This design was run with a modified .lib file in place of the original IHP SG13G2 PDK's. Gate delays, capacitances and power were changed (see the excerpt below), so these are not the results of the original IHP SG13G2. The PDK's .lef, .gds and wire RC files are unchanged.

--- src/rtl/gp_writeback_pkg.sv ---
// gp_writeback_pkg: shared widths, register indices and arbiter encodings for the write-back stage
package gp_writeback_pkg;
    localparam int DATA_WIDTH     = 16;
    localparam int REG_ADDR_WIDTH = 2;
    localparam int NUM_GP_REGS    = 4;
    localparam int FIFO_DEPTH     = 4;
    localparam logic [REG_ADDR_WIDTH-1:0] REG_A = 2'd0;
    localparam logic [REG_ADDR_WIDTH-1:0] REG_B = 2'd1;
    localparam logic [REG_ADDR_WIDTH-1:0] REG_C = 2'd2;
    localparam logic [REG_ADDR_WIDTH-1:0] REG_D = 2'd3;
    typedef enum logic {WB_SRC_ALU = 1'b0, WB_SRC_MEM = 1'b1} wb_src_e;
endpackage

--- src/rtl/gp_writeback_fifo.sv ---
// gp_writeback_fifo: synchronous in-order FIFO holding {dest, data} write-back entries
module gp_writeback_fifo #(
    parameter int WIDTH = 18,
    parameter int DEPTH = 4
) (
    input  logic                     clk,
    input  logic                     reset,
    input  logic                     push,
    input  logic                     pop,
    input  logic [WIDTH-1:0]         wdata,
    output logic [WIDTH-1:0]         rdata,
    output logic                     full,
    output logic                     empty,
    output logic [$clog2(DEPTH):0]   count
);
    localparam int AW = $clog2(DEPTH);
    logic [WIDTH-1:0] mem [DEPTH];
    logic [AW-1:0]    wr_ptr, rd_ptr;
    logic             do_push, do_pop;
    assign do_push = push & ~full;
    assign do_pop  = pop & ~empty;
    assign full    = count == (AW+1)'(DEPTH);
    assign empty   = count == '0;
    assign rdata   = mem[rd_ptr];
    always_ff @(posedge clk or negedge reset)
        if (!reset) begin
            wr_ptr <= '0;
            rd_ptr <= '0;
            count  <= '0;
        end else begin
            if (do_push) wr_ptr <= wr_ptr + 1'b1;
            if (do_pop) rd_ptr <= rd_ptr + 1'b1;
            if (do_push != do_pop) count <= do_push ? count + 1'b1 : count - 1'b1;
        end
    always_ff @(posedge clk)
        if (do_push) mem[wr_ptr] <= wdata;
endmodule

--- src/rtl/gp_writeback.sv ---
// gp_writeback: round-robin arbitrates ALU/load results, buffers them in order and
// retires one gp_registers write per cycle while publishing per-register pending bits
module gp_writeback #(
    parameter int DATA_WIDTH     = gp_writeback_pkg::DATA_WIDTH,
    parameter int REG_ADDR_WIDTH = gp_writeback_pkg::REG_ADDR_WIDTH,
    parameter int FIFO_DEPTH     = gp_writeback_pkg::FIFO_DEPTH
) (
    input  logic                            clk,
    input  logic                            reset,
    input  logic                            alu_valid,
    input  logic [REG_ADDR_WIDTH-1:0]       alu_dest,
    input  logic [DATA_WIDTH-1:0]           alu_data,
    output logic                            alu_ready,
    input  logic                            mem_valid,
    input  logic [REG_ADDR_WIDTH-1:0]       mem_dest,
    input  logic [DATA_WIDTH-1:0]           mem_data,
    output logic                            mem_ready,
    input  logic                            wb_stall,
    output logic                            write_enable,
    output logic [REG_ADDR_WIDTH-1:0]       store_at,
    output logic [DATA_WIDTH-1:0]           alu_result,
    output logic [(1<<REG_ADDR_WIDTH)-1:0]  pending,
    output logic [$clog2(FIFO_DEPTH):0]     fifo_count
);
    import gp_writeback_pkg::*;
    localparam int NR = 1 << REG_ADDR_WIDTH;
    localparam int EW = DATA_WIDTH + REG_ADDR_WIDTH;
    localparam int CW = $clog2(FIFO_DEPTH + 2);
    wb_src_e                   last_src;
    logic                      full, empty, accept, load, pop, out_valid, alu_grant;
    logic [REG_ADDR_WIDTH-1:0] in_dest, out_dest;
    logic [DATA_WIDTH-1:0]     in_data, out_data;
    logic [EW-1:0]             head;
    // ALU wins when it is alone or when the load unit was granted last
    assign alu_grant    = alu_valid & (~mem_valid | (last_src == WB_SRC_MEM));
    assign alu_ready    = reset & ~full & alu_grant;
    assign mem_ready    = reset & ~full & mem_valid & ~alu_grant;
    assign accept       = alu_ready | mem_ready;
    assign in_dest      = mem_ready ? mem_dest : alu_dest;
    assign in_data      = mem_ready ? mem_data : alu_data;
    assign write_enable = out_valid & ~wb_stall;
    assign store_at     = out_valid ? out_dest : '0;
    assign alu_result   = out_valid ? out_data : '0;
    // an empty output stage refills even under stall, giving FIFO_DEPTH+1 capacity
    assign load         = write_enable | ~out_valid;
    assign pop          = load & ~empty;

    gp_writeback_fifo #(.WIDTH(EW), .DEPTH(FIFO_DEPTH)) u_fifo (
        .clk   (clk),
        .reset (reset),
        .push  (accept),
        .pop   (pop),
        .wdata ({in_dest, in_data}),
        .rdata (head),
        .full  (full),
        .empty (empty),
        .count (fifo_count)
    );

    always_ff @(posedge clk or negedge reset)
        if (!reset) begin
            out_valid <= 1'b0;
            out_dest  <= '0;
            out_data  <= '0;
            last_src  <= WB_SRC_ALU;
        end else begin
            if (load) out_valid <= ~empty;
            if (pop) begin
                out_dest <= head[EW-1:DATA_WIDTH];
                out_data <= head[DATA_WIDTH-1:0];
            end
            if (accept) last_src <= mem_ready ? WB_SRC_MEM : WB_SRC_ALU;
        end

    for (genvar r = 0; r < NR; r++) begin : g_pend
        logic [CW-1:0] cnt;
        logic          inc, dec;
        assign inc        = accept & (in_dest == REG_ADDR_WIDTH'(r));
        assign dec        = write_enable & (out_dest == REG_ADDR_WIDTH'(r));
        assign pending[r] = |cnt;
        always_ff @(posedge clk or negedge reset)
            if (!reset) cnt <= '0;
            else if (inc != dec) cnt <= inc ? cnt + 1'b1 : cnt - 1'b1;
        a_no_overflow: assert property (@(posedge clk) disable iff (!reset) !(inc && !dec && (&cnt)));
        a_no_underflow: assert property (@(posedge clk) disable iff (!reset) !(dec && !inc && cnt == '0));
    end
endmodule

--- config.mk ---
export PLATFORM = ihp-sg13g2
export DESIGN_NAME = gp_writeback
export DESIGN_NICKNAME = d
export VERILOG_FILES = /design/src/rtl/gp_writeback_pkg.sv /design/src/rtl/gp_writeback_fifo.sv /design/src/rtl/gp_writeback.sv
export SDC_FILE = /design/constraint.sdc
export NUM_CORES = 1
export LEC_CHECK = 0
export BUFFER_PORTS_ARGS = -buffer_cell sg13g2_buf_2
export CORE_MARGIN = 20
export CORE_UTILIZATION = 45
export CTS_BUF_LIST = sg13g2_buf_8
export DETAILED_ROUTE_END_ITERATION = 7
export LIB_FILES = /design/modified/sg13g2_stdcell_typ_1p20V_25C.lib
export PLACE_DENSITY = 0.66
export SYNTH_ARGS = -nofsm -noshare
export SYNTH_HDL_FRONTEND = slang
export SYNTH_HIERARCHICAL = 1
export SYNTH_SLANG_ARGS = --single-unit
--- constraint.sdc ---
create_clock -name clk -period 3 [get_ports clk]
set_clock_uncertainty 0.15 [all_clocks]
set_input_delay 0.15 -clock clk [delete_from_list [all_inputs] [get_ports clk]]
set_output_delay 0.15 -clock clk [all_outputs]
set_load 0.05 [all_outputs]
--- ihp-sg13g2_excerpts/config.mk ---
# Some lines of ihp-sg13g2/config.mk
# The design's config.mk overrides what is set with ?=.
export DONT_USE_CELLS += \
sg13g2_lgcp_1 \
sg13g2_sighold \
sg13g2_slgcp_1 \
sg13g2_dfrbp_2
export IO_PLACER_V ?= Metal2
export IO_PLACER_H ?= Metal3
export CORE_MARGIN ?= 17.5
export PLACE_DENSITY ?= 0.65
export MIN_ROUTING_LAYER    ?= Metal2
export MAX_ROUTING_LAYER    ?= Metal5
--- ihp-sg13g2_excerpts/tech.lef ---
# Some lines of ihp-sg13g2/lef/sg13g2_tech.lef
LAYER Metal2
  TYPE ROUTING ;
  DIRECTION VERTICAL ;
  PITCH 0.48 ;
  WIDTH 0.20 ;
END Metal2
LAYER Metal3
  TYPE ROUTING ;
  DIRECTION HORIZONTAL ;
  PITCH 0.42 ;
  WIDTH 0.20 ;
END Metal3
LAYER Metal4
  TYPE ROUTING ;
  DIRECTION VERTICAL ;
  PITCH 0.48 ;
  WIDTH 0.20 ;
END Metal4
LAYER Metal5
  TYPE ROUTING ;
  DIRECTION HORIZONTAL ;
  PITCH 0.42 ;
  WIDTH 0.20 ;
END Metal5
# Some lines of ihp-sg13g2/lef/sg13g2_stdcell.lef
SITE CoreSite
  CLASS CORE ;
  SIZE 0.48 BY 3.78 ;
END CoreSite
--- ihp-sg13g2_excerpts/setRC.tcl ---
# Some lines of ihp-sg13g2/setRC.tcl
# kohm/um and pF/um, for estimates until the routed wires are extracted.
set_layer_rc -layer Metal2 -resistance 2.53519E-03 -capacitance 1.69121E-04
set_layer_rc -layer Metal3 -resistance 1.54329E-03 -capacitance 1.82832E-04
set_layer_rc -layer Metal4 -resistance 6.31424E-04 -capacitance 1.66454E-04
set_layer_rc -layer Metal5 -resistance 6.84051E-04 -capacitance 8.57431E-05
set_wire_rc -signal -resistance 2.07259E-03 -capacitance 1.73072E-04
set_wire_rc -clock -resistance 2.48603E-03 -capacitance 1.44812E-04
--- ihp-sg13g2_excerpts/modified/cells.lib ---
/* Modified .lib (not the original IHP SG13G2 values) */
/* Excerpt of the modified library that the flow read. Cells: for some kinds of gate, the type with
   the most total area after synthesis of run 1. It also covers part of the worst setup path after
   synthesis of run 1. Some of that path's arcs have their delay table, with only the index points
   near the path's slews and loads. Where several tables fit an arc's edges, the slowest sets its
   delay; tables that set no delay on this path are left out. Further tables are examples, with
   their first few index points only. Everything else is left out. */
/* /design/modified/sg13g2_stdcell_typ_1p20V_25C.lib (modified) */
library (sg13g2_stdcell_typ_1p20V_25C) {
  delay_model : table_lookup;
  capacitive_load_unit (1,pf);
  leakage_power_unit : "1pW";
  time_unit : "1ns";
  voltage_unit : "1V";
  nom_voltage : 1.2;
  power_lut_template (POWER_7x7ds1) {
    variable_1 : input_transition_time;
    variable_2 : total_output_net_capacitance;
  }
  lu_table_template (TIMING_DELAY_7x7ds1) {
    variable_1 : input_net_transition;
    variable_2 : total_output_net_capacitance;
  }
  power_lut_template (passive_POWER_7x1ds1) {
    variable_1 : input_transition_time;
  }
  cell (sg13g2_a21oi_1) {
    area : 9.072;
    cell_leakage_power : 267.876;
    pin (Y) {
      direction : "output";
      function : "!((A1*A2)+B1)";
      timing () {
        related_pin : "A1";
        timing_sense : negative_unate;
        timing_type : combinational;
        cell_rise (TIMING_DELAY_7x7ds1) {
          index_1 ("0.0186, 0.0966");
          index_2 ("0.001, 0.0234");
          values ( \
            "0.0342444, 0.130453", \
            "0.0530329, 0.154148" \
          );
        }
      }
    }
    pin (A1) {
      direction : "input";
      capacitance : 0.00286322;
      rise_capacitance : 0.00283662;
      fall_capacitance : 0.00288982;
    }
    pin (A2) {
      direction : "input";
      capacitance : 0.00289702;
      rise_capacitance : 0.00294103;
      fall_capacitance : 0.002853;
    }
    pin (B1) {
      direction : "input";
      capacitance : 0.00273438;
      rise_capacitance : 0.00280136;
      fall_capacitance : 0.0026674;
    }
  }
  cell (sg13g2_and2_1) {
    area : 9.072;
    cell_leakage_power : 294.485;
    pin (X) {
      direction : "output";
      function : "(A*B)";
      timing () {
        related_pin : "B";
        timing_sense : positive_unate;
        timing_type : combinational;
        cell_fall (TIMING_DELAY_7x7ds1) {
          index_1 ("0.0186, 0.0966");
          index_2 ("0.001, 0.0234, 0.039");
          values ( \
            "0.0639026, 0.122684, 0.159139", \
            "0.101261, 0.161218, 0.197823" \
          );
        }
      }
    }
    pin (A) {
      direction : "input";
      capacitance : 0.00289852;
      rise_capacitance : 0.00290058;
      fall_capacitance : 0.00289644;
    }
    pin (B) {
      direction : "input";
      capacitance : 0.00289118;
      rise_capacitance : 0.00295203;
      fall_capacitance : 0.00283032;
    }
  }
  cell (sg13g2_buf_1) {
    area : 7.2576;
    cell_leakage_power : 206.293;
    pin (X) {
      direction : "output";
      function : "A";
    }
    pin (A) {
      direction : "input";
      capacitance : 0.00328192;
      rise_capacitance : 0.00332446;
      fall_capacitance : 0.00323937;
    }
  }
  cell (sg13g2_buf_4) {
    area : 14.5152;
    pin (X) {
      direction : "output";
      function : "A";
      timing () {
        related_pin : "A";
        timing_sense : positive_unate;
        timing_type : combinational;
        cell_fall (TIMING_DELAY_7x7ds1) {
          index_1 ("0.0186, 0.0966, 0.174");
          index_2 ("0.001, 0.0936");
          values ( \
            "0.034969, 0.0709218", \
            "0.0559133, 0.0924308", \
            "0.069734, 0.10742" \
          );
        }
      }
    }
    pin (A) {
      direction : "input";
      capacitance : 0.00536812;
      rise_capacitance : 0.00559584;
      fall_capacitance : 0.00514041;
    }
  }
  cell (sg13g2_dfrbpq_1) {
    area : 48.9888;
    cell_leakage_power : 1021.03;
    pin (Q) {
      direction : "output";
      function : "IQ";
      timing () {
        related_pin : "CLK";
        timing_sense : non_unate;
        timing_type : rising_edge;
        cell_rise (TIMING_DELAY_7x7ds1) {
          index_1 ("0.0186, 0.0966");
          index_2 ("0.039, 0.0648, 0.108");
          values ( \
            "0.267521, 0.340109, 0.460847", \
            "0.306165, 0.378392, 0.49921" \
          );
        }
      }
    }
    pin (CLK) {
      direction : "input";
      capacitance : 0.00268659;
      rise_capacitance : 0.00288027;
      fall_capacitance : 0.00246063;
      internal_power () {
        rise_power (passive_POWER_7x1ds1) {
          index_1 ("0.0186, 0.0966, 0.174");
          values ( \
            "0.0128143, 0.0123662, 0.0123968" \
          );
        }
      }
    }
    pin (D) {
      direction : "input";
      capacitance : 0.00137703;
      rise_capacitance : 0.00136724;
      fall_capacitance : 0.00138683;
    }
    pin (RESET_B) {
      direction : "input";
      capacitance : 0.00493406;
      rise_capacitance : 0.00494369;
      fall_capacitance : 0.00492603;
    }
    ff (IQ,IQN) {
      clear : "RESET_B'";
      clocked_on : "CLK";
      next_state : "D";
    }
  }
  cell (sg13g2_inv_1) {
    area : 5.4432;
    cell_leakage_power : 144.277;
    pin (Y) {
      direction : "output";
      function : "!(A)";
      timing () {
        related_pin : "A";
        timing_sense : negative_unate;
        timing_type : combinational;
        cell_fall (TIMING_DELAY_7x7ds1) {
          index_1 ("0.3294, 0.6408, 1.263");
          index_2 ("0.001, 0.0234");
          values ( \
            "0.0633284, 0.200812", \
            "0.0817406, 0.275311", \
            "0.105851, 0.37861" \
          );
        }
      }
    }
    pin (A) {
      direction : "input";
      capacitance : 0.00346961;
      rise_capacitance : 0.00353223;
      fall_capacitance : 0.00340701;
    }
  }
  cell (sg13g2_mux2_1) {
    area : 18.144;
    cell_leakage_power : 418.776;
    pin (X) {
      direction : "output";
      function : "(!S*A0)+(S*A1)";
      timing () {
        related_pin : "S";
        timing_sense : negative_unate;
        timing_type : combinational;
        when : "(A0 * !A1)";
        cell_fall (TIMING_DELAY_7x7ds1) {
          index_1 ("0.0186, 0.0966, 0.174");
          index_2 ("0.001, 0.0234");
          values ( \
            "0.117816, 0.173981", \
            "0.146193, 0.202297", \
            "0.164276, 0.22028" \
          );
        }
      }
      internal_power () {
        related_pin : "S";
        rise_power (POWER_7x7ds1) {
          index_1 ("0.0186, 0.0966");
          index_2 ("0.001, 0.0234, 0.039");
          values ( \
            "0.0120721, 0.0125783, 0.0126149", \
            "0.0119506, 0.0124312, 0.0125088" \
          );
        }
      }
    }
    pin (A0) {
      direction : "input";
      capacitance : 0.00308641;
      rise_capacitance : 0.00313354;
      fall_capacitance : 0.00303927;
    }
    pin (A1) {
      direction : "input";
      capacitance : 0.00320192;
      rise_capacitance : 0.00324886;
      fall_capacitance : 0.00315498;
    }
    pin (S) {
      direction : "input";
      capacitance : 0.00560584;
      rise_capacitance : 0.00565721;
      fall_capacitance : 0.00555447;
    }
  }
  cell (sg13g2_nand2_1) {
    area : 7.2576;
    cell_leakage_power : 192.552;
    pin (Y) {
      direction : "output";
      function : "!(A*B)";
      timing () {
        related_pin : "A";
        timing_sense : negative_unate;
        timing_type : combinational;
        cell_rise (TIMING_DELAY_7x7ds1) {
          index_1 ("0.0186, 0.0966, 0.174");
          index_2 ("0.001, 0.0234");
          values ( \
            "0.0188559, 0.072094", \
            "0.0362756, 0.107496", \
            "0.0449688, 0.135546" \
          );
        }
      }
    }
    pin (A) {
      direction : "input";
      capacitance : 0.00395372;
      rise_capacitance : 0.00401087;
      fall_capacitance : 0.00389658;
    }
    pin (B) {
      direction : "input";
      capacitance : 0.00408002;
      rise_capacitance : 0.00424156;
      fall_capacitance : 0.00391847;
    }
  }
  cell (sg13g2_nor3_2) {
    area : 16.3296;
    cell_leakage_power : 302.707;
    pin (Y) {
      direction : "output";
      function : "!(A+B+C)";
    }
    pin (A) {
      direction : "input";
      capacitance : 0.00806357;
      rise_capacitance : 0.00797147;
      fall_capacitance : 0.00815566;
    }
    pin (B) {
      direction : "input";
      capacitance : 0.00805252;
      rise_capacitance : 0.00805021;
      fall_capacitance : 0.00805482;
    }
    pin (C) {
      direction : "input";
      capacitance : 0.00780059;
      rise_capacitance : 0.00804041;
      fall_capacitance : 0.00756076;
    }
  }
  cell (sg13g2_nor4_2) {
    area : 21.7728;
    pin (Y) {
      direction : "output";
      function : "!(A+B+C+D)";
      timing () {
        related_pin : "C";
        timing_sense : negative_unate;
        timing_type : combinational;
        cell_rise (TIMING_DELAY_7x7ds1) {
          index_1 ("0.0966, 0.174, 0.3294");
          index_2 ("0.0468, 0.078, 0.1296");
          values ( \
            "0.345514, 0.508314, 0.777241", \
            "0.366887, 0.529897, 0.799072", \
            "0.410195, 0.574736, 0.844066" \
          );
        }
      }
    }
    pin (A) {
      direction : "input";
      capacitance : 0.00806243;
      rise_capacitance : 0.00796929;
      fall_capacitance : 0.00815556;
    }
    pin (B) {
      direction : "input";
      capacitance : 0.00800402;
      rise_capacitance : 0.00797973;
      fall_capacitance : 0.0080283;
    }
    pin (C) {
      direction : "input";
      capacitance : 0.00794088;
      rise_capacitance : 0.00798021;
      fall_capacitance : 0.00790156;
    }
    pin (D) {
      direction : "input";
      capacitance : 0.00774756;
      rise_capacitance : 0.00800615;
      fall_capacitance : 0.00748896;
    }
  }
  cell (sg13g2_o21ai_1) {
    area : 9.072;
    cell_leakage_power : 303.936;
    pin (Y) {
      direction : "output";
      function : "!((A1+A2)*B1)";
      timing () {
        related_pin : "A1";
        timing_sense : negative_unate;
        timing_type : combinational;
        cell_rise (TIMING_DELAY_7x7ds1) {
          index_1 ("0.0186, 0.0966");
          index_2 ("0.001, 0.0234");
          values ( \
            "0.0554784, 0.18561", \
            "0.0791391, 0.212507" \
          );
        }
      }
    }
    pin (A1) {
      direction : "input";
      capacitance : 0.00377614;
      rise_capacitance : 0.00387988;
      fall_capacitance : 0.00367239;
    }
    pin (A2) {
      direction : "input";
      capacitance : 0.00374147;
      rise_capacitance : 0.00395084;
      fall_capacitance : 0.0035321;
    }
    pin (B1) {
      direction : "input";
      capacitance : 0.00359479;
      rise_capacitance : 0.00369557;
      fall_capacitance : 0.003494;
    }
  }
  cell (sg13g2_or3_1) {
    area : 12.7008;
    cell_leakage_power : 288.958;
    pin (X) {
      direction : "output";
      function : "(A+B+C)";
      timing () {
        related_pin : "A";
        timing_sense : positive_unate;
        timing_type : combinational;
        cell_rise (TIMING_DELAY_7x7ds1) {
          index_1 ("0.0186, 0.0966");
          index_2 ("0.001, 0.0234");
          values ( \
            "0.0393794, 0.0806402", \
            "0.0643196, 0.105821" \
          );
        }
      }
    }
    pin (A) {
      direction : "input";
      capacitance : 0.00259423;
      rise_capacitance : 0.00260481;
      fall_capacitance : 0.00258366;
    }
    pin (B) {
      direction : "input";
      capacitance : 0.00252763;
      rise_capacitance : 0.00256438;
      fall_capacitance : 0.00249088;
    }
    pin (C) {
      direction : "input";
      capacitance : 0.00240308;
      rise_capacitance : 0.00249939;
      fall_capacitance : 0.00230678;
    }
  }
  cell (sg13g2_tiehi) {
    area : 7.2576;
    cell_leakage_power : 120.777;
    pin (L_HI) {
      direction : "output";
      function : "1";
    }
  }
  cell (sg13g2_xnor2_1) {
    area : 14.5152;
    cell_leakage_power : 340.842;
    pin (Y) {
      direction : "output";
      function : "!(A^B)";
      timing () {
        related_pin : "A";
        timing_sense : non_unate;
        timing_type : combinational;
        cell_rise (TIMING_DELAY_7x7ds1) {
          index_1 ("0.0186, 0.0966");
          index_2 ("0.001, 0.0234, 0.039");
          values ( \
            "0.0375333, 0.128626, 0.190679", \
            "0.0565371, 0.150822, 0.213127" \
          );
        }
      }
      internal_power () {
        related_pin : "B";
        rise_power (POWER_7x7ds1) {
          index_1 ("0.0186, 0.0966");
          index_2 ("0.001, 0.0234");
          values ( \
            "0.00620463, 0.00617885", \
            "0.00594163, 0.00606459" \
          );
        }
      }
    }
    pin (A) {
      direction : "input";
      capacitance : 0.00770185;
      rise_capacitance : 0.00774732;
      fall_capacitance : 0.00765638;
    }
    pin (B) {
      direction : "input";
      capacitance : 0.00697098;
      rise_capacitance : 0.00700017;
      fall_capacitance : 0.0069418;
    }
  }
}
(results with the modified .lib)
# ---- Use of the excerpt's cells after synthesis of run 1
# lib_cell n total_area_um2
set synth_cell_usage {}
lappend synth_cell_usage {dfrbpq_1 111 5437.8}
lappend synth_cell_usage {mux2_1 106 1923.3}
lappend synth_cell_usage {xnor2_1 15 217.7}
lappend synth_cell_usage {and2_1 20 181.4}
lappend synth_cell_usage {nand2_1 18 130.6}
lappend synth_cell_usage {buf_1 12 87.1}
lappend synth_cell_usage {nor3_2 4 65.3}
lappend synth_cell_usage {o21ai_1 6 54.4}
lappend synth_cell_usage {or3_1 4 50.8}
lappend synth_cell_usage {inv_1 9 49.0}
lappend synth_cell_usage {a21oi_1 5 45.4}
lappend synth_cell_usage {nor4_2 1 21.8}
lappend synth_cell_usage {buf_4 1 14.5}
lappend synth_cell_usage {tiehi 1 7.3}
lappend synth_cell_usage {{types not in the excerpt (16)} 81 1391.5}
lappend synth_cell_usage {total 394 9677.9}

# ---- Cell delays on the worst setup path before layout of run 1
# Ideal clock, no wire load.
dict set report synth_path_start {
  kind {register -> register}
  launch_clock_arrival_ns 0.0000
}
# lib_cell pins edge_in_out input_slew_ns fanout load_pF cell_delay_ns t_out_ns
set synth_arcs {}
lappend synth_arcs {dfrbpq_1 CLK->Q rise->rise 0.0000 11 0.0908 0.4036 0.4036}
lappend synth_arcs {nor2_2 A->Y rise->fall 0.3770 2 0.0057 0.0911 0.4947}
lappend synth_arcs {and2_1 B->X fall->fall 0.0659 1 0.0051 0.0976 0.5922}
lappend synth_arcs {buf_4 A->X fall->fall 0.0356 7 0.0378 0.0539 0.6461}
lappend synth_arcs {nor3_1 B->Y fall->rise 0.0244 8 0.0308 0.2967 0.9428}
lappend synth_arcs {inv_1 A->Y rise->fall 0.3631 2 0.0122 0.1371 1.0799}
lappend synth_arcs {nor4_2 C->Y fall->rise 0.1028 9 0.0578 0.4047 1.4846}
lappend synth_arcs {buf_8 A->X rise->rise 0.4694 10 0.0566 0.1127 1.5973}
lappend synth_arcs {mux2_1 S->X rise->fall 0.0326 1 0.0014 0.1239 1.7212}
dict set report synth_capture {
  arrival_time_ns 1.7212
  t_required_ns 2.7284
  setup_slack_ns 1.0072
}

(results with the modified .lib)
==> flow_metrics.env, run 1 <==
export IMPL_fin_crit_ns=2.11
export IMPL_fillers=1099
export IMPL_portBuffers=68
export IMPL_grt_pass1_wl_mm=25.3
export IMPL_vias=3268
export IMPL_clk_pin_slew_worst_paths_ns=0.02
export IMPL_initialDrtViolationCount=127
export IMPL_fmax_mhz=473
export IMPL_die_y_um=187
export IMPL_grt_pass1_vias=3727
export IMPL_cap_violations=0
export IMPL_cts_buffers=17
export IMPL_seqCellArea_mm2=0.00544
export IMPL_core_area_mm2=0.0210
export IMPL_highest_layer="Metal4"
export IMPL_p_leak_nw=1390
export IMPL_fanout_violations=1
export IMPL_fp_row_count=38
export IMPL_drt_wl_total_mm=16.2
export IMPL_grt_usage_pct=6.56
export IMPL_synth_seq_cells=111
export IMPL_synth_cell_types=30
export IMPL_endpoint_kind="flip-flop"
export IMPL_taps=0
export IMPL_ys_seq_area_share_pct=56.2
export IMPL_rsz0062_at_grt="no"
export IMPL_violations="max-fanout violations"
export IMPL_peakVddDrop_v=0.00677
export IMPL_syn_inst=394
export IMPL_metal3_length_mm=7.47
export IMPL_critPathLaunch="u_fifo/count[0]$_DFFE_PN0P_"
export IMPL_yosysMostFrequentCell="dfrbpq_1"
export IMPL_syn_avg_cell_area_um2=24.6
export IMPL_gp_congestion=0.495
export IMPL_setup_violations=0
export IMPL_initial_core_util_pct=46.0
export IMPL_r2r_start="u_fifo/count[0]$_DFFE_PN0P_"
export IMPL_wl_metal4_um=161
export IMPL_reg2reg_slack_ns=0.89
export IMPL_yosysTopAreaCell="dfrbpq_1"
export IMPL_die_x_um=187
export IMPL_multi_input_area_mm2=0.00404
export IMPL_dpl_hpwl_mm=12.6
export IMPL_wl_per_cell_um=28.5
export IMPL_yosys_warnings=4
export IMPL_status="complete, but fails checks"
export IMPL_synth_area_leaders="dfrbpq_1, mux2_1, mux4_1"
export IMPL_nNetsFinal=609
export IMPL_cts_tree="done"
export IMPL_synth_area_mm2=0.00968
export IMPL_critical_path_class="flip-flop to flip-flop"
export IMPL_clockBufferDepth=2
export IMPL_die_area_mm2=0.0348
export IMPL_arrival_ns=1.98
export IMPL_finalHoldViolCount=0
export IMPL_dpl_instance_area_mm2=0.0109
export IMPL_design_portCount=69
export IMPL_root_buffer="buf_8"
export IMPL_crit_required_ns=2.86
export IMPL_crit_path_end="u_fifo/mem[1][13]$_DFFE_PP_"
export IMPL_finalMaxSlewViolations=0
export IMPL_relSlewSlack_pct=82.4
export IMPL_antenna_left=0
export IMPL_reg2reg_depth=8
export IMPL_synth_top_cells_by_count="dfrbpq_1, mux2_1, and2_1, mux4_1, nand2_1"
export IMPL_clock_latency_ns=0.14
export IMPL_postCtsSetupBuffers=0
export IMPL_drc=0
export IMPL_grt_max_degree=17
export IMPL_cts_sinks=111
export IMPL_p_per_area_mw_per_mm2=606
export IMPL_grt_overflow=0
export IMPL_area_delta_synth_final_pct=16.9
export IMPL_finalCritPeriodShare_pct=70.4
export IMPL_ys_flop_type="dfrbpq_1"
export IMPL_drt_first_pass_iters=4
export IMPL_htree_levels=4
export IMPL_antenna_found_initial=0
export IMPL_wl_metal2_mm=8.53
export IMPL_power_total_mw=6.86
export IMPL_crit_path_start_kind="flip-flop"
export IMPL_drive_above_1_share_pct=17.6
export IMPL_yosysTopAreaCellShare_pct=56.2
export IMPL_tns_ns=0
export IMPL_antenna_cells=0
export IMPL_reg2reg_to="u_fifo/mem[1][13]$_DFFE_PP_"
export IMPL_tightest_slew_ns=0.442
export IMPL_path_max_fanout=8
export IMPL_hold_class="input port to asynchronous set/reset pin"
export IMPL_fin_area_mm2=0.0113
export IMPL_vias_per_cell=5.76
==> placed cells by master, fill, tap and decap left out, drive strengths merged, types with 3 or more instances in the layout <==
cell type / n
nand3: 6
buf: 116
nor2: 9
inv: 10
a21oi: 5
a22oi: 4
or3: 4
nand2b: 11
o21ai: 6
nand2: 18
mux2: 114
and2: 20
mux4: 18
nor3: 11
nand3b: 7
xnor2: 15
dfrbpq: 111
tiehi: 72
or2: 3
nor2b: 3
==> flip-flops by register name (all words and copies together), names as in the netlist <==
register,flops
u_fifo/wr_ptr,2
last_src,1
out_data,16
u_fifo/rd_ptr,2
u_fifo/count,3
g_pend.cnt,12
out_valid,1
u_fifo/mem,72
out_dest,2
==> where the power goes <==
group / internal [mW] / switching, mW
clock network: 0.404 / 0.364
logic: 1.30 / 0.916
registers: 3.53 / 0.337
total: 5.24 / 1.62
==> worst min-delay path by stage <==
stage                                  from                           end  slack, ns  cells past startpoint
2_1_floorplan                      wb_stall         out_valid$_DFFE_PN0P_       0.09                      2
3_3_place_gp   g_pend[1].cnt[2]$_DFFE_PN0P_  g_pend[1].cnt[2]$_DFFE_PN0P_       0.11                      1
3_5_place_dp   g_pend[1].cnt[2]$_DFFE_PN0P_  g_pend[1].cnt[2]$_DFFE_PN0P_       0.11                      1
4_1_cts                               reset  g_pend[1].cnt[1]$_DFFE_PN0P_       0.04                      1
5_1_grt                               reset  g_pend[1].cnt[2]$_DFFE_PN0P_       0.04                      1
6_report                              reset  g_pend[1].cnt[2]$_DFFE_PN0P_       0.05                      1
==> through the flow <==
stage / hold WS (ns) / cells / utilization (%) / setup slack, ns
after global placement: 0.105 / 548 / 51.8 / 1.01
after global routing: 0.0380 / 567 / 53.8 / 0.697
after CTS: 0.0355 / 567 / 53.8 / 0.903
after floorplan: 0.0935 / 465 / - / 1.01
final: 0.0451 / 567 / 53.8 / 0.887
after detailed placement: 0.108 / 548 / 51.8 / 0.903
==> worst max-delay path, stage by stage (launching register included) <==
cell and delay (ns):
dfrbpq_1 0.23, nor2_2 0.06, and2_1 0.19, nor3_1 0.40, nand2_1 0.10, a21oi_1 0.10
nor2b_1 0.39, buf_1 0.19, mux2_1 0.17
==> repair_timing <==
| action | CTS | global route |
|---|---|---|
| resized for setup | 0 | 0 |
| hold buffers | 1 | 0 |
| endpoints found under the setup margin | 0 | 0 |
| endpoints found under the hold margin | 1 | 0 |
==> metal layers <==
metal   vias to the layer above  track usage (%)
Metal5                        -                0
Metal4                        0           0.0130
Metal3                       28             11.2
Metal2                     1449             15.5
Metal1                     1791                -
==> kinds of logic (layout without fill, tap and decap cells) <==
group / after synthesis / in the layout / share of synthesized area, %
buffers and inverters: 25 / 127 / 1.99
other: 1 / 72 / 0.0750
flip-flops: 111 / 111 / 56.2
XOR/XNOR: 16 / 16 / 2.40
AND/OR/NAND/NOR: 94 / 94 / 9.26
AO/OA/AOI/OAI: 15 / 15 / 1.48
multiplexers: 132 / 132 / 28.6
==> cell type report <==
| cell class | count | share of cell area [%] |
|---|---|---|
| clock buffers | 17 | 3.54 |
| multi-input cells | 257 | 35.7 |
| tie cells | 72 | 4.62 |
| repair buffers | 100 | 7.58 |
| inverters | 9 | 0.433 |
| clock inverters | 1 | 0.0481 |
| flip-flops and latches | 111 | 48.1 |
No activity file was read; power rests on OpenSTA's default activity.
==> run 2: changes to the inputs <==
==> constraint.sdc (replaced) <==
create_clock -name clk -period 2.1 [get_ports clk]
set_clock_uncertainty 0.15 [all_clocks]
set_input_delay 0.105 -clock clk [delete_from_list [all_inputs] [get_ports clk]]
set_output_delay 0.105 -clock clk [all_outputs]
set_load 0.05 [all_outputs]
(results with the modified .lib)
==> flow_metrics.env, run 2 (synthesis results as in run 1) <==
export IMPL_die_x_um=187
export IMPL_fanout_violations=1
export IMPL_arrival_ns=1.58
export IMPL_core_area_mm2=0.0210
export IMPL_clk_pin_slew_worst_paths_ns=0.02
export IMPL_taps=0
export IMPL_portBuffers=68
export IMPL_rsz0062_at_grt="no"
export IMPL_initial_core_util_pct=46.0
export IMPL_p_comb_share_pct=32.2
export IMPL_initialDrtViolationCount=168
export IMPL_antenna_left=0
export IMPL_die_y_um=187
export IMPL_peakVddDrop_v=0.00619
export IMPL_finalMaxSlewViolations=0
export IMPL_hold_class="input port to flip-flop"
export IMPL_design_portCount=69
export IMPL_grt_busiest_layer="Metal2"
export IMPL_drive_above_1_share_pct=18.0
export IMPL_drt_first_pass_iters=4
export IMPL_cts_buffers=17
export IMPL_tightest_slew_ns=0.348
export IMPL_fp_row_count=38
export IMPL_clock_latency_ns=0.14
export IMPL_status="complete, but fails checks"
export IMPL_critical_path_class="flip-flop to flip-flop"
export IMPL_swShare_pct=23.3
export IMPL_antenna_found_initial=0
export IMPL_clockPowerShare_pct=11.2
export IMPL_vias_per_cell=5.68
export IMPL_cts_resized_gates=0
export IMPL_gp_congestion=0.494
export IMPL_final_cell_mix="dfrbpq_1, mux2_1, tiehi, buf_2, buf_1"
export IMPL_area_delta_synth_final_pct=17.3
export IMPL_grt_pass1_vias=3624
export IMPL_p_switching_mw=2.28
export IMPL_layout_commonest_cell="dfrbpq_1"
export IMPL_largestRegisters="u_fifo/mem (72), out_data (16), g_pend.cnt (12)"
export IMPL_dpl_hpwl_mm=12.5
export IMPL_pre_cts_slack_ns=0.371
export IMPL_finalHoldViolCount=0
export IMPL_cts_tree="done"
export IMPL_path_max_fanout=8
export IMPL_antenna_cells=0
export IMPL_finalWorstSetupSlack_ns=0.385
export IMPL_use_metal4_pct=0
export IMPL_p_int_mw=7.50
export IMPL_final_util_pct=54.0
export IMPL_die_area_mm2=0.0348
export IMPL_wl_per_cell_um=28.2
export IMPL_root_buffer="buf_8"
export IMPL_violations="max-fanout violations"
export IMPL_cap_violations=0
export IMPL_cts_sinks=111
export IMPL_vias=3244
export IMPL_crit_path_start_kind="flip-flop"
export IMPL_p_seq_share_pct=56.6
export IMPL_largest_register="u_fifo/mem"
export IMPL_largest_reg_flops=72
export IMPL_drt_wl_total_mm=16.1
export IMPL_drc=0
export IMPL_tns_ns=0
export IMPL_endpoint_kind="flip-flop"
export IMPL_grt_use_metal2_pct=16.0
export IMPL_relSlewSlack_pct=86.1
export IMPL_grt_overflow=0
export IMPL_grt_usage_pct=6.41
export IMPL_fin_crit_ns=1.72
export IMPL_setup_violations=0
export IMPL_clockBufferDepth=2
export IMPL_p_per_area_mw_per_mm2=861
export IMPL_crit_required_ns=1.96
export IMPL_grt_max_degree=17
export IMPL_grtUsagemetal3_pct=10.2
export IMPL_finalCritPeriodShare_pct=81.7
export IMPL_nNetsFinal=613
export IMPL_fmax_mhz=583
export IMPL_grt_pass1_wl_mm=24.7
export IMPL_p_leak_nw=1380
export IMPL_htree_levels=4
-- run 2: cell count changes in the layout (fill, tap and decap cells not counted) --
cell / previous run / this run
buf_1: 31 / 32
buf_2: 68 / 70
buf_4: 0 / 1
-- run 2: layer usage --
metal	share of wire, %	wire length (µm)
Metal3	44	7040
Metal2	56	9000
Metal4	0.19	31
Metal5	0	0
-- run 2: worst paths after layout --
check	to	cells after the start	slack (ns)	start
max in group asynchronous	out_data[10]$_DFFE_PN0P_	5	1.32	reset
worst min-delay path	g_pend[3].cnt[0]$_DFFE_PN0P_	3	0.04	alu_dest[0]
worst max-delay path	u_fifo/mem[1][14]$_DFFE_PP_	7	0.38	u_fifo/count[0]$_DFFE_PN0P_
min in group asynchronous	u_fifo/rd_ptr[1]$_DFFE_PN0P_	2	0.09	reset
worst max register to register	u_fifo/mem[1][14]$_DFFE_PP_	7	0.38	u_fifo/count[0]$_DFFE_PN0P_
worst min register to register	g_pend[2].cnt[2]$_DFFE_PN0P_	1	0.11	g_pend[2].cnt[2]$_DFFE_PN0P_
-- run 2: worst max-delay path: stages, from the launching register on --
cell	delay, ns
dfrbpq_1	0.23
nor2_2	0.06
and2_1	0.18
nand3b_1	0.23
nor2_1	0.29
buf_2	0.14
mux2_1	0.20
mux2_1	0.11
-- run 2: what timing repair did --
| action | in CTS | in global routing |
|---|---|---|
| setup buffers | 0 | 0 |
| hold endpoints to repair | 1 | 0 |
| hold buffers | 1 | 0 |
-- run 2: power groups by stage --
| stage | clock network [mW] | logic [mW] | registers, mW |
|---|---|---|---|
| 4_1_cts | 1.12 | 3.19 | 5.55 |
| 3_3_place_gp | 0 | 3.15 | 5.53 |
| 3_5_place_dp | 0 | 3.18 | 5.56 |
| 2_1_floorplan | 0 | 2.62 | 5.41 |
| 5_1_grt | 1.18 | 3.36 | 5.63 |
| 6_report | 1.10 | 3.15 | 5.53 |
-- run 2: cell type report --
cell class,instances,area (µm²)
repair buffers,104,898
tie cells,72,523
clock inverters,1,5.44
fillers,1113,9670
flip-flops and latches,111,5440
inverters,9,49.0
multi-input cells,257,4040
clock buffers,17,401
-- run 2: stage by stage --
| step | hold slack [ns] | std cells | area (µm²) | power (mW) |
|---|---|---|---|---|
| floorplan | 0.0485 | 465 | 10200 | 8.04 |
| global placement | 0.102 | 552 | 10900 | 8.68 |
| detailed placement | 0.105 | 552 | 10900 | 8.74 |
| CTS | 0.0264 | 571 | 11400 | 9.86 |
| global route | 0.0326 | 571 | 11400 | 10.2 |
| finish | 0.0382 | 571 | 11400 | 9.78 |
==> run 3: changes to the inputs <==
--- a/config.mk
+++ b/config.mk
@@ -11,7 +11,7 @@
 export CTS_BUF_LIST = sg13g2_buf_8
 export DETAILED_ROUTE_END_ITERATION = 7
 export LIB_FILES = /design/modified/sg13g2_stdcell_typ_1p20V_25C.lib
-export PLACE_DENSITY = 0.66
+export PLACE_DENSITY = 0.69
 export SYNTH_ARGS = -nofsm -noshare
 export SYNTH_HDL_FRONTEND = slang
 export SYNTH_HIERARCHICAL = 1
==> constraint.sdc (replaced) <==
create_clock -name clk -period 1.48 [get_ports clk]
set_clock_uncertainty 0.15 [all_clocks]
set_input_delay 0.074 -clock clk [delete_from_list [all_inputs] [get_ports clk]]
set_output_delay 0.074 -clock clk [all_outputs]
set_load 0.05 [all_outputs]
(results with the modified .lib)
==> flow_metrics.env, run 3 (synthesis results as in run 1) <==
export IMPL_root_buffer="buf_8"
export IMPL_clk_pin_slew_worst_paths_ns=0.02
export IMPL_cpMaxStageDelayCell="dfrbpq_2"
export IMPL_tns_ns=0
export IMPL_p_leak_nw=1360
export IMPL_clockBufferDepth=2
export IMPL_final_util_pct=55.1
export IMPL_p_switching_mw=3.36
export IMPL_area_delta_synth_final_pct=19.7
export IMPL_p_comb_share_pct=32.8
export IMPL_relSlewSlack_pct=89.9
export IMPL_initialDrtViolationCount=152
export IMPL_cap_violations=0
export IMPL_grt_overflow=0
export IMPL_power_total_mw=14.1
export IMPL_crit_required_ns=1.35
export IMPL_critical_path_max_stage_delay_ns=0.21
export IMPL_finalMaxSlewViolations=0
export IMPL_crit_top_cell="nor3_2"
export IMPL_finalWorstSetupSlack_ns=0.0933
export IMPL_drt_wl_total_mm=16.6
export IMPL_cts_tree="done"
export IMPL_dpl_hpwl_mm=12.8
export IMPL_drt_first_pass_iters=4
export IMPL_fmax_mhz=721
export IMPL_wl_per_cell_um=27.9
export IMPL_postCtsHoldBufs=2
export IMPL_gp_congestion=0.507
export IMPL_crit_path_start_kind="flip-flop"
export IMPL_grt_usage_pct=6.68
export IMPL_vias=3420
export IMPL_swShare_pct=23.8
export IMPL_antenna_left=0
export IMPL_arrival_ns=1.25
export IMPL_path_cells="nor2_2 -> and2_1 -> nor3_2 -> buf_1 -> nand2_1 -> nor3_2 -> buf_2 -> buf_4 -> mux2_1"
export IMPL_die_area_mm2=0.0348
export IMPL_critPathLaunch="u_fifo/count[0]$_DFFE_PN0P_"
export IMPL_setup_violations=0
export IMPL_cts_buffers=17
export IMPL_clock_latency_ns=0.14
export IMPL_grt_pass1_vias=3877
export IMPL_clockPowerShare_pct=11.7
export IMPL_path_max_fanout=8
export IMPL_finalHoldViolCount=0
export IMPL_p_per_area_mw_per_mm2=1220
export IMPL_fillers=1085
export IMPL_p_int_mw=10.7
export IMPL_vias_per_cell=5.76
export IMPL_r2r_start="u_fifo/count[0]$_DFFE_PN0P_"
export IMPL_die_y_um=187
export IMPL_violations="max-fanout violations"
export IMPL_peakVddDrop_v=0.0220
export IMPL_grt_max_degree=17
export IMPL_taps=0
export IMPL_largest_reg_flops=72
export IMPL_drive_above_1_share_pct=20.0
export IMPL_fanout_violations=1
export IMPL_wl_metal4_um=102
export IMPL_final_cell_mix="dfrbpq_1, mux2_1, buf_2, tiehi, buf_1"
export IMPL_cts_sinks=111
export IMPL_core_area_mm2=0.0210
export IMPL_nNetsFinal=622
export IMPL_drc=0
export IMPL_antenna_found_initial=0
export IMPL_layout_commonest_cell="dfrbpq_1"
export IMPL_critical_path_class="flip-flop to flip-flop"
export IMPL_design_portCount=69
export IMPL_metal3_length_mm=7.71
export IMPL_wl_metal2_mm=8.77
export IMPL_antenna_cells=0
export IMPL_pre_cts_slack_ns=0.0965
export IMPL_largest_register="u_fifo/mem"
export IMPL_finalCritPeriodShare_pct=93.7
export IMPL_portBuffers=68
export IMPL_die_x_um=187
export IMPL_largestRegisters="u_fifo/mem (72), out_data (16), g_pend.cnt (12)"
export IMPL_fin_crit_ns=1.39
export IMPL_p_seq_share_pct=55.5
export IMPL_hp_start="mem_dest[1]"
export IMPL_rsz0062_at_grt="no"
export IMPL_initial_core_util_pct=46.0
export IMPL_endpoint_kind="flip-flop"
export IMPL_postCtsSetupBuffers=0
export IMPL_htree_levels=4
export IMPL_grt_pass1_wl_mm=26.0
export IMPL_hold_class="input port to flip-flop"
export IMPL_highest_layer="Metal4"
export IMPL_cts_resized_gates=0
export IMPL_status="complete, but fails checks"
export IMPL_fp_row_count=38
export IMPL_tightest_slew_ns=0.253
==> run 3: changes by cell type in the layout (fill, tap and decap cells not counted), sizes merged <==
cell / before / now
buf: 120 / 128
dlygate4sd3: 1 / 2
inv: 10 / 24
==> run 3: area by class of cell <==
class / count / area, µm² / area share, %
repair buffers: 113 / 1040 / 8.94
clock inverters: 15 / 81.6 / 0.705
clock buffers: 17 / 401 / 3.46
multi-input cells: 257 / 4050 / 34.9
inverters: 9 / 50.8 / 0.439
flip-flops and latches: 111 / 5440 / 47.0
tie cells: 72 / 523 / 4.51
==> run 3: final timing paths <==
| kind | endpoint | slack (ns) | cells after the start |
|---|---|---|---|
| max | u_fifo/mem[3][6]$_DFFE_PP_ | 0.09 | 9 |
| min | g_pend[2].cnt[0]$_DFFE_PN0P_ | 0.04 | 3 |
| max in group asynchronous | out_data[1]$_DFFE_PN0P_ | 0.82 | 4 |
| max reg2reg | u_fifo/mem[3][6]$_DFFE_PP_ | 0.09 | 9 |
| min reg2reg | g_pend[1].cnt[2]$_DFFE_PN0P_ | 0.11 | 1 |
| min in group asynchronous | g_pend[1].cnt[2]$_DFFE_PN0P_ | 0.05 | 2 |
==> run 3: layer usage <==
layer	vias up	GRT usage [%]
Metal5	-	0
Metal1	1835	-
Metal3	21	11.2
Metal4	0	0
Metal2	1564	16.0
==> run 3: critical path: cells and delay by family (launching register included) <==
family,cells,cell delay [ns]
buffers and inverters,3,0.29
flip-flops,1,0.21
multiplexers,1,0.13
AND/OR/NAND/NOR,5,0.48
==> run 3: power groups by stage <==
stage	Clock, mW	Sequential [mW]	Combinational [mW]
after floorplan	0	7.69	3.73
after global placement	0	7.82	4.61
after detailed placement	0	7.86	4.65
after CTS	1.69	7.84	4.68
after global routing	1.79	7.95	4.94
final	1.65	7.82	4.63
==> run 3: stage by stage <==
stage	area, µm²	cells	hold slack [ns]
5_1_grt	11600	594	0.0248
3_5_place_dp	11100	560	0.0735
6_report	11600	594	0.0358
4_1_cts	11600	594	0.0183
3_3_place_gp	11100	560	0.0683
2_1_floorplan	10200	465	0.0175
